[src/rtl/alu_req_arbiter.sv]
// Round-robin arbiter that shares one ALU between NREQ requesters.
// Only one operation is in flight at a time. The ALU clock enable is held
// for the operation's latency, and the result is returned tagged with the
// index of the requester that issued it.
//
// state | meaning
// IDLE  | waiting for a request; grants the round-robin winner
// ISSUE | first ALU cycle; loads the latency counter
// WAIT  | ALU computing; captures the result when cnt reaches 0
// RESP  | response presented until the consumer takes it
module alu_req_arbiter #(
    parameter int DW      = 8,
    parameter int CW      = 4,
    parameter int NREQ    = 4,
    parameter int LAT     = 1,
    parameter int MUL_LAT = 2,
    localparam int IW     = (NREQ > 1) ? $clog2(NREQ) : 1
) (
    input  logic                 clk,
    input  logic                 rst,
    input  logic [NREQ-1:0]      req_valid,
    output logic [NREQ-1:0]      req_ready,
    input  logic [NREQ-1:0]      req_mode,
    input  logic [NREQ*CW-1:0]   req_cmd,
    input  logic [NREQ*2-1:0]    req_inp_valid,
    input  logic [NREQ*DW-1:0]   req_opa,
    input  logic [NREQ*DW-1:0]   req_opb,
    input  logic [NREQ-1:0]      req_cin,
    output logic                 alu_ce,
    output logic                 alu_mode,
    output logic                 alu_cin,
    output logic [CW-1:0]        alu_cmd,
    output logic [1:0]           alu_inp_valid,
    output logic [DW-1:0]        alu_opa,
    output logic [DW-1:0]        alu_opb,
    input  logic [DW:0]          alu_res,
    input  logic                 alu_err,
    input  logic                 alu_oflow,
    input  logic                 alu_cout,
    input  logic                 alu_g,
    input  logic                 alu_l,
    input  logic                 alu_e,
    output logic                 rsp_valid,
    input  logic                 rsp_ready,
    output logic [IW-1:0]        rsp_id,
    output logic [DW:0]          rsp_res,
    output logic [5:0]           rsp_flags,
    output logic                 busy
);

    localparam int MAXL = (MUL_LAT > LAT) ? MUL_LAT : LAT;
    localparam int CNTW = (MAXL > 1) ? $clog2(MAXL) : 1;

    typedef enum logic [1:0] {IDLE, ISSUE, WAIT, RESP} state_t;

    state_t          state, state_nxt;
    logic [IW-1:0]   ptr;
    logic [CNTW-1:0] cnt;
    logic [1:0]      op_inp_valid;
    logic [IW-1:0]   win_id;
    logic            win_found;
    logic [IW-1:0]   idx;
    logic [1:0]      win_inp_valid;
    logic [IW-1:0]   ptr_inc;
    logic            is_mul;

    // Winner search: first set req_valid bit starting at ptr, wrapping at NREQ.
    always_comb begin
        win_id    = '0;
        win_found = 1'b0;
        idx       = '0;
        for (int i = 0; i < NREQ; i++) begin
            idx = IW'((int'(ptr) + i) % NREQ);
            if (!win_found && req_valid[idx]) begin
                win_found = 1'b1;
                win_id    = idx;
            end
        end
    end

    assign win_inp_valid = req_inp_valid[win_id*2 +: 2];
    assign ptr_inc       = (win_id == IW'(NREQ - 1)) ? '0 : win_id + IW'(1);
    // Multiply/divide-class commands only take the long latency in mode 1.
    assign is_mul        = alu_mode && (alu_cmd == CW'(9) || alu_cmd == CW'(10));

    // State register.
    always_ff @(posedge clk or negedge rst) begin
        if (!rst) state <= IDLE;
        else      state <= state_nxt;
    end

    // Next-state decode and handshake/ALU-control outputs.
    always_comb begin
        state_nxt     = state;
        req_ready     = '0;
        alu_ce        = 1'b0;
        alu_inp_valid = 2'b00;
        rsp_valid     = 1'b0;
        busy          = (state != IDLE);
        case (state)
            IDLE: begin
                if (win_found) begin
                    req_ready[win_id] = 1'b1;
                    state_nxt = (win_inp_valid == 2'b00) ? RESP : ISSUE;
                end
            end
            ISSUE: begin
                alu_ce        = 1'b1;
                alu_inp_valid = op_inp_valid;
                state_nxt     = WAIT;
            end
            WAIT: begin
                alu_ce        = 1'b1;
                alu_inp_valid = op_inp_valid;
                if (cnt == '0) state_nxt = RESP;
            end
            RESP: begin
                rsp_valid = 1'b1;
                if (rsp_ready) state_nxt = IDLE;
            end
            default: state_nxt = IDLE;
        endcase
    end

    // Grant capture, latency counter and response capture.
    always_ff @(posedge clk or negedge rst) begin
        if (!rst) begin
            ptr          <= '0;
            cnt          <= '0;
            op_inp_valid <= 2'b00;
            alu_mode     <= 1'b0;
            alu_cin      <= 1'b0;
            alu_cmd      <= '0;
            alu_opa      <= '0;
            alu_opb      <= '0;
            rsp_id       <= '0;
            rsp_res      <= '0;
            rsp_flags    <= '0;
        end else begin
            case (state)
                IDLE: begin
                    if (win_found) begin
                        ptr    <= ptr_inc;
                        rsp_id <= win_id;
                        if (win_inp_valid == 2'b00) begin
                            // No operands: answer with an error and leave the ALU untouched.
                            rsp_res   <= '0;
                            rsp_flags <= 6'b100000;
                        end else begin
                            op_inp_valid <= win_inp_valid;
                            alu_mode     <= req_mode[win_id];
                            alu_cin      <= req_cin[win_id];
                            alu_cmd      <= req_cmd[win_id*CW +: CW];
                            alu_opa      <= req_opa[win_id*DW +: DW];
                            alu_opb      <= req_opb[win_id*DW +: DW];
                        end
                    end
                end
                ISSUE: cnt <= is_mul ? CNTW'(MUL_LAT - 1) : CNTW'(LAT - 1);
                WAIT: begin
                    if (cnt == '0) begin
                        rsp_res   <= alu_res;
                        rsp_flags <= {alu_err, alu_oflow, alu_cout, alu_g, alu_l, alu_e};
                    end else begin
                        cnt <= cnt - CNTW'(1);
                    end
                end
                default: ;
            endcase
        end
    end

endmodule

[config.mk]
export PLATFORM = ihp-sg13g2
export DESIGN_NAME = alu_req_arbiter
export DESIGN_NICKNAME = d
export VERILOG_FILES = /design/src/rtl/alu_req_arbiter.sv
export SDC_FILE = /design/constraint.sdc
export NUM_CORES = 1
export LEC_CHECK = 0
export ABC_CLOCK_PERIOD_IN_PS = 3350
export BUFFER_PORTS_ARGS = -buffer_cell sg13g2_buf_2
export CAP_MARGIN = 10
export CORE_ASPECT_RATIO = 0.75
export CORE_MARGIN = 20
export CORE_UTILIZATION = 50
export CTS_CLUSTER_DIAMETER = 80
export DETAILED_ROUTE_END_ITERATION = 16
export HOLD_SLACK_MARGIN = 0.15
export PLACE_DENSITY_LB_ADDON = 0.12
export SLEW_MARGIN = 20
export SYNTH_ARGS = -nofsm -noshare
export SYNTH_HDL_FRONTEND = slang
export SYNTH_SLANG_ARGS = --single-unit
[constraint.sdc]
create_clock -name clk -period 3.35 [get_ports clk]
set_input_delay 0.5025 -clock clk [delete_from_list [all_inputs] [get_ports clk]]
set_output_delay 0.5025 -clock clk [all_outputs]
set_load 0.02 [all_outputs]
# == Word level (Yosys, flattened, before mapping) ==
# Index checks and enable logic that the tools add are counted.
# classes
addsub,5
n_eq_ne,10
n_bitwise,1
n_shift,4
n_reduce_logical,19
n_lt_le_gt_ge,6
muxes,44
# op_table
operator,n
$shiftx 32x6->8,2
$mux 9,3
$mux 2,10
$mux 6,3
$pmux 9 s2,1
$shiftx 16x5->4,1
$lt 2x3->1 const B,5
$mux 1,15
$bmux 1 s2,6
$pmux 6 s2,1
$eq 4x4->1 const B,2
$mux 4,2
$ne 2x2->1 const B,4
$pmux 2 s4,1
$shiftx 8x4->2,1
$eq 2x2->1 const B,3
$reduce_and 3->1,2
$reduce_bool 2->1,3
$logic_and 1x1->1,5
$add 2x1->2 const B,2
$add 2x2->2 const B,2
$logic_not 2->1,2
$reduce_and 4->1,1
$logic_not 1->1,3
other kinds (9),9
# totals
in_bits,118
reg_bits,46
elab_cells,101

# == Logic depth before layout (Yosys ltp) ==
# Gate-level depths: netlist (run 1).
# logic_depth
depth_word,18
depth_mapped,9

# == Least setup slack after synthesis (run 1) ==
# OpenSTA, ideal clock, no wires.
# synth_timing
path_type,input -> output
from,input port req_valid[1]
to,output port req_ready[1]
slack_ns,1.380
path_stages,8
n_path_buf,3
t_required_ns,2.847
t_arrival_ns,1.467
path_cell_list,nor2b_1 -> a21oi_1 -> a221oi_1 -> buf_1 -> buf_4 -> buf_2 -> nand2_1 -> nor2_1
# synth_between
elab_chain_cells,18
# synth_rtl
element,line,text
from (decl),21,"input logic [NREQ-1:0] req_valid,"
$bmux 1 s2,74,if (!win_found && req_valid[idx]) begin
$mux 1 (not written as such),74,
$mux 1,74,
$logic_not 1->1,74,
$logic_and 1x1->1,74,
$mux 1,74,
$logic_not 1->1,74,
$logic_and 1x1->1,74,
[... 2 more ...],--,
$logic_and 1x1->1,74,
$mux 2,74,
$lt 2x3->1 (not written as such) or $ge 2x1->1 (tied branches),103,req_ready[win_id] = 1'b1;
$logic_and 1x1->1 (not written as such),103,
$mux 1 (not written as such),103,
$demux 1 s2,103,
$mux 4 *,102,if (win_found) begin
$mux 4 *,100,case (state)
to (decl),22,"output logic [NREQ-1:0] req_ready,"
# Mark *: on every way between the ends. The rest lies on a longest branch, timed or not. The select of a mux whose other input is x is not followed.

# == Final worst setup path (run 1) ==
# layout_timing
from,input port req_valid[1]
to,register alu_cin
# layout_between
elab_chain_cells,16
# layout_rtl
element,line,text
$bmux 1 s2,74,
$mux 1 (not written as such),74,
$mux 1,74,
$logic_not 1->1,74,
$logic_and 1x1->1,74,
$mux 1,74,
$logic_not 1->1,74,
$logic_and 1x1->1,74,
$mux 1,74,
$logic_not 1->1,74,
$logic_and 1x1->1,74,
$mux 2,74,
$shiftx 8x4->2,81,assign win_inp_valid = req_inp_valid[win_id*2 +: 2];
$logic_not 2->1,145,if (win_inp_valid == 2'b00) begin
$not 1->1 (no line),--,
$reduce_and 3->1 (no line),--,
to (signal assigned),152,alu_cin <= req_cin[win_id];
to (decl),31,"output logic alu_cin,"
# Several ways; a longest one is shown, not always the timed one. The select of a mux whose other input is x is not followed.
# A chain may end at the register's enable or synchronous reset.

==> summary.txt, run 1 <==
Status: finished, final reports clean
# hold bufs at CTS: 0
CTS max path bufs: 2
Net Count, Synth: 373
CP Capture Type: register
Worst-path clk slew: 50 ps
IO Pins: 166
PD cells: 398 nW/um2
Initial DRT Pass Iterations: 4
Remaining Overflow, GRT: 0
Diode count: 0
Hold EP: op_inp_valid[1]$_DFFE_PN0P_
Core Footprint: 9620 um2
CTS Root Cell: buf_4
Global Route Usage Sum: 8.81%
CTS buffer count: 9
Clock Latency Late Sink: 230 ps
Synth-to-Final Area Change: 31.8%
Leak: 0.225 uW
Pins over their fanout limit: 0
HPWL after DPL: 11.2 mm
Final total power: 2660 uW
Fin. max-slew vios: 0
Synth top area share: 44.4%
Post-CTS resize count: 0
Vias after detailed routing: 2511
Final Hold Fails: 0
Final cell count without fillers: 439
Routability cong.: 0.639
Tap Count: 0
Wire per inst: 29.6 um
DRC: 0
Clock sink count: 46
Worst hold path class: register to register
Final setup violation count: 0
Critical Path Max Stage Delay: 360 ps
Top fanout value on the critical path: 8
Slew HR: 78.8%
RSZ-0062 raised after global routing: no
Postcts setup bufs: 0
R2R Setup Slk: 1090 ps
Count of cell types in the netlist: 25
Die Wd: 156 um
Initial drt markers: 81
Reg-to-Reg End: alu_cin$_DFFE_PN0P_
Main synth FF type: dfrbpq_1
Worst path slowest cell: a221oi_1
Post-Syn Instances: 255
IO buf count: 165
Pin count of the biggest net entering global routing: 9
Synth warn: 1
Hold path depth: 2
Vias in the first global route: 2746
CP cell instances: buf_2 > nor2b_1 > a21oi_1 > a221oi_1 > buf_1 > buf_1 > buf_1 > buf_1 > mux4_1 > mux2_1
Antenna violations before repair: 0
Mapped cell area: 5070 um2
Slew @ Worst Pin: 532 ps
CTS tree: done
Final wirelength: 13.0 mm
Pre-CTS WS: 729 ps
Sequential area share after synthesis: 44.4%
Setup ws final: 935 ps
Chip height: 127 um
DIE AREA: 19900 um2
Fin area: 6680 um2
Period utilisation layout: 72.1%
Final Skew: 5.35 ps
Dpl cell area: 6540 um2
Post-route ant nets: 0
Most frequent CP cell: buf_1
Fin Setup TNS: 0 ps
Placed cell count: 428
RR Startpoint: ptr[1]$_DFFE_PN0P_
Worst Path Required: 3460 ps
H-tree Lvls: 3
Cell taking the most area after synthesis: dfrbpq_1
Avg Synthesized Cell Area: 19.9 um2
Crit path max-delay family: buffers and inverters
Final nets: 557
Crit path buffers/inverters: 5
Hold path startpoint: op_inp_valid[1]$_DFFE_PN0P_
CP Class: input port to register
Synth area leaders: dfrbpq_1 44%, mux4_1 20%, mux2_1 7.9%, a22oi_1 6.8%, inv_1 4.9%
Share of cells above drive strength 1: 39.9%
Max IR drop VDD: 3.75 mV
Worst r2r path cells: 9
Max-cap violations: 0
Initial Utilization: 52.7%
Type of origin of the critical path: input port
Post-DR vias/cell: 5.72
First-pass GRT wire length: 19.0 mm
Arrival time of the worst setup path: 2520 ps
Min Tclk post-route: 2420 ps
Synth cell count leaders: 46 x dfrbpq_1, 46 x inv_1, 32 x a22oi_1
Yosys reg bits: 46
Row count: 22
FMAX: 0.414 GHz
## registers in the layout (all words and copies together), names as in the netlist, 2 cells and up
signal        count
rsp_flags         6
state             2
ptr               2
alu_opb           8
alu_opa           8
rsp_res           9
alu_cmd           4
rsp_id            2
op_inp_valid      2
## where the power goes
part	switching, uW	internal, uW	total, uW
combinational	600	610	1210
sequential	124	1110	1240
clock	116	100	216
## area by class of cell
cell class / count / area [um2]
multi-input cells: 143 / 2340
flip-flops and latches: 46 / 2250
fillers: 478 / 2940
clock buffers: 9 / 131
inverters: 46 / 250
repair buffers: 193 / 1700
clock inverters: 2 / 10.9
## cell usage in the layout, fill, tap and decap left out, types with 4 or more instances in the layout
| master | synthesis | final |
|---|---|---|
| buf_2 | 4 | 166 |
| inv_1 | 46 | 48 |
| dfrbpq_1 | 46 | 46 |
| a22oi_1 | 32 | 32 |
| buf_1 | 10 | 27 |
| o21ai_1 | 26 | 26 |
| mux4_1 | 26 | 26 |
| mux2_1 | 22 | 22 |
| buf_4 | 2 | 9 |
| nor2_1 | 6 | 6 |
| nand2_1 | 5 | 5 |
| nor2b_1 | 4 | 4 |
| a21oi_1 | 4 | 4 |
| and2_1 | 4 | 4 |
## metal layers
layer,vias to the layer above,wire length [um],global-route usage (%)
Metal1,1360,-,-
Metal2,1104,6480,20.7
Metal3,47,6260,15.2
Metal4,0,235,0
Metal5,-,0,0
## stage by stage
step / utilization (%) / hold WS (ps)
floorplan: - / 269
global placement: 68.0 / 282
detailed placement: 68.0 / 286
CTS: 69.5 / 299
global route: 69.5 / 315
finish: 69.5 / 296
## how the worst max path moves through the flow
stage,startpoint,end,cells after the start,slack (ps)
after global routing,req_valid[1],alu_cin$_DFFE_PN0P_,10,780
after detailed placement,req_valid[1],alu_cin$_DFFE_PN0P_,10,730
after floorplan,req_valid[1],req_ready[1],8,1380
after global placement,req_valid[0],alu_opb[6]$_DFFE_PN0P_,9,830
after CTS,req_valid[1],alu_cin$_DFFE_PN0P_,10,960
final,req_valid[1],alu_cin$_DFFE_PN0P_,10,930
## worst reg2reg max path, delay by kind of cell, from the launching register on
kind / cells / stage delay [ps]
multiplexers: 2 / 330
flip-flops: 1 / 220
AO/OA/AOI/OAI: 2 / 410
buffers and inverters: 4 / 1110
AND/OR/NAND/NOR: 1 / 70
## logic make-up (layout without fill, tap and decap cells)
family,Yosys count,in the layout,share of synthesized area (%)
AO/OA/AOI/OAI,66,66,13.3
buffers and inverters,66,250,9.52
multiplexers,48,48,27.4
flip-flops,46,46,44.4
AND/OR/NAND/NOR,26,26,4.47
XOR/XNOR,3,3,0.859
(Power assumes the default switching activity.)
==> inputs of run 2 (changes only) <==
Settings changed: ABC_CLOCK_PERIOD_IN_PS 3350 to 2100, CORE_UTILIZATION 50 to 43.
Clock period 3.35 ns to 2.1 ns, I/O delays scaled along.
==> run 2 against run 1 <==
  * Worst setup slack lost 630 ps
  * Routed wire length grew 4.4%
  * Die area grew 12%
  * Global-route usage shrank 0.55 points
  * Register-to-register slack lost 780 ps
  * Critical path depth shrank 2
  * Clock skew shrank 1.7 ps
  * Largest cell class unchanged
==> summary.txt, run 2 (synthesis gave the netlist of run 1 again) <==
CP Capture Type: register
Initial drt markers: 161 (+99%)
Min Tclk post-route: 1790 ps
Leak: 0.331 uW (+47%)
Core Footprint: 11300 um2 (+18%)
Grt Metal2 use: 18.1% (-2.6 points)
Max FFs per register: 9 (unchanged)
Row count: 24 (+9.1%)
Post-CTS resize count: 0 (unchanged)
DIE AREA: 22200 um2 (+12%)
Slew @ Worst Pin: 380 ps (-152 ps)
HPWL after DPL: 11.5 mm (+3.0%)
Clock sink count: 46 (unchanged)
Worst path slowest cell: buf_1
Max IR drop VDD: 10.9 mV (+190%)
CTS tree: done
Metal3 Resource Use GR: 15.1% (-0.030 points)
Max-cap violations: 0 (unchanged)
Wire per inst: 30.6 um (+3.4%)
Die Wd: 165 um (+5.8%)
Final wirelength: 13.6 mm (+4.4%)
Fin Setup TNS: 0 ps (unchanged)
Pin count of the biggest net entering global routing: 9 (unchanged)
Metal4 GRT Util: 0.0618% (+0.062 points)
# hold bufs at CTS: 0 (unchanged)
Final Hold Fails: 0 (unchanged)
Final Skew: 3.67 ps (-1.67 ps)
CTS Root Cell: buf_4
Top fanout value on the critical path: 8 (unchanged)
Worst hold path class: input port to register
CTS max path bufs: 2 (unchanged)
RSZ-0062 raised after global routing: no
Worst-path clk slew: 50 ps (about the same)
Vias in the first global route: 2918 (+6.3%)
Largest Register: rsp_res
Antenna violations before repair: 0 (unchanged)
Worst Path Required: 2220 ps (-1240 ps)
IO buf count: 165 (unchanged)
Final total power: 4250 uW (+60%)
Pins over their fanout limit: 0 (unchanged)
Post-route ant nets: 0 (unchanged)
Share of cells above drive strength 1: 40.4% (+0.54 points)
CTS buffer count: 9 (unchanged)
Global Route Usage Sum: 8.27% (-0.55 points)
Diode count: 0 (unchanged)
Slew HR: 84.9% (+6.1 points)
Vias after detailed routing: 2577 (+2.6%)
Critical Path Max Stage Delay: 300 ps (-60 ps)
Commonest non-fill, non-tap cells in the layout: 170 x buf_2, 48 x inv_1, 46 x dfrbpq_1
Initial Utilization: 44.8% (-7.9 points)
Top Registers: rsp_res x9, alu_opa x8, alu_opb x8
Period utilisation layout: 85.4%
Most common cell after layout, fill and taps aside: buf_2
First-pass GRT wire length: 20.0 mm (+5.3%)
CP cell instances: nand2_1 > a221oi_1 > nor2b_1 > buf_1 > buf_2 > buf_1 > mux4_1 > mux2_1
Clock Latency Late Sink: 230 ps (about the same)
Most Crowded Layer GR: Metal2
Chip height: 134 um (+5.4%)
Final setup violation count: 0 (unchanged)
Most frequent CP cell: buf_1
Routability cong.: 0.625 (-2.3%)
FMAX: 0.557 GHz
Final nets: 561 (+0.72%)
H-tree Lvls: 3 (unchanged)
Type of origin of the critical path: register
Remaining Overflow, GRT: 0 (unchanged)
Initial DRT Pass Iterations: 4 (unchanged)
Fin. max-slew vios: 0 (unchanged)
Core Util, Final: 59.4% (-10 points)
IO Pins: 166 (unchanged)
Post-DR vias/cell: 5.82 (+1.7%)
Fin Hold WS: 231 ps (-65.2 ps)
Synth-to-Final Area Change: 32.5%
Arrival time of the worst setup path: 1910 ps (-610 ps)
PD cells: 632 nW/um2 (+59%)
DRC: 0 (unchanged)
CP Class: register to register
Status: finished, final reports clean
Fillers: 610 (+28%)
Postcts setup bufs: 0 (unchanged)
Tap Count: 0 (unchanged)
[run 2: cell count changes in the layout (fill, tap and decap cells not counted)]
cell   delta
buf_2     +4
[run 2: path summary, 6_finish.rpt]
path,start,to,slack [ps],cells after the start
max in group asynchronous,rst,alu_opb[3]$_DFFE_PN0P_,1190,3
min in group asynchronous,rst,rsp_res[3]$_DFFE_PN0P_,300,1
hold reg to reg,op_inp_valid[0]$_DFFE_PN0P_,op_inp_valid[0]$_DFFE_PN0P_,290,2
setup reg to reg,ptr[1]$_DFFE_PN0P_,alu_opa[2]$_DFFE_PN0P_,310,8
setup / recovery,ptr[1]$_DFFE_PN0P_,alu_opa[2]$_DFFE_PN0P_,310,8
hold / removal,rsp_ready,state[1]$_DFFE_PN0P_,230,2
[run 2: layer usage]
| layer | up-vias | wire (um) |
|---|---|---|
| Metal4 | 0 | 202 |
| Metal1 | 1368 | - |
| Metal2 | 1167 | 6490 |
| Metal5 | - | 0 |
| Metal3 | 42 | 6850 |
[run 2: area by class of cell]
cell class / instances / area [um2] / share of cell area, %
Clock buffer: 9 / 131 / 1.94
Multi-Input combinational cell: 143 / 2340 / 34.8
Timing Repair Buffer: 197 / 1740 / 25.9
Inverter: 46 / 250 / 3.73
Sequential cell: 46 / 2250 / 33.5
Clock inverter: 2 / 10.9 / 0.162
[run 2: where the power goes]
group          internal [uW]  total (uW)  switching, uW
registers               1770        1970            195
clock network            160         348            187
logic                    977        1930            955
[run 2: stage by stage]
stage	cells	setup slack [ps]	area [um2]
2_1_floorplan	255	505	5070
3_3_place_gp	432	127	6580
3_5_place_dp	432	64.1	6580
4_1_cts	443	300	6720
5_1_grt	443	190	6720
6_report	443	306	6720
[run 2: critical path, delay by kind of cell (launching register included)]
family,cells,cell delay [ps]
multiplexers,2,290
buffers and inverters,3,770
AO/OA/AOI/OAI,1,90
AND/OR/NAND/NOR,2,320
flip-flops,1,220
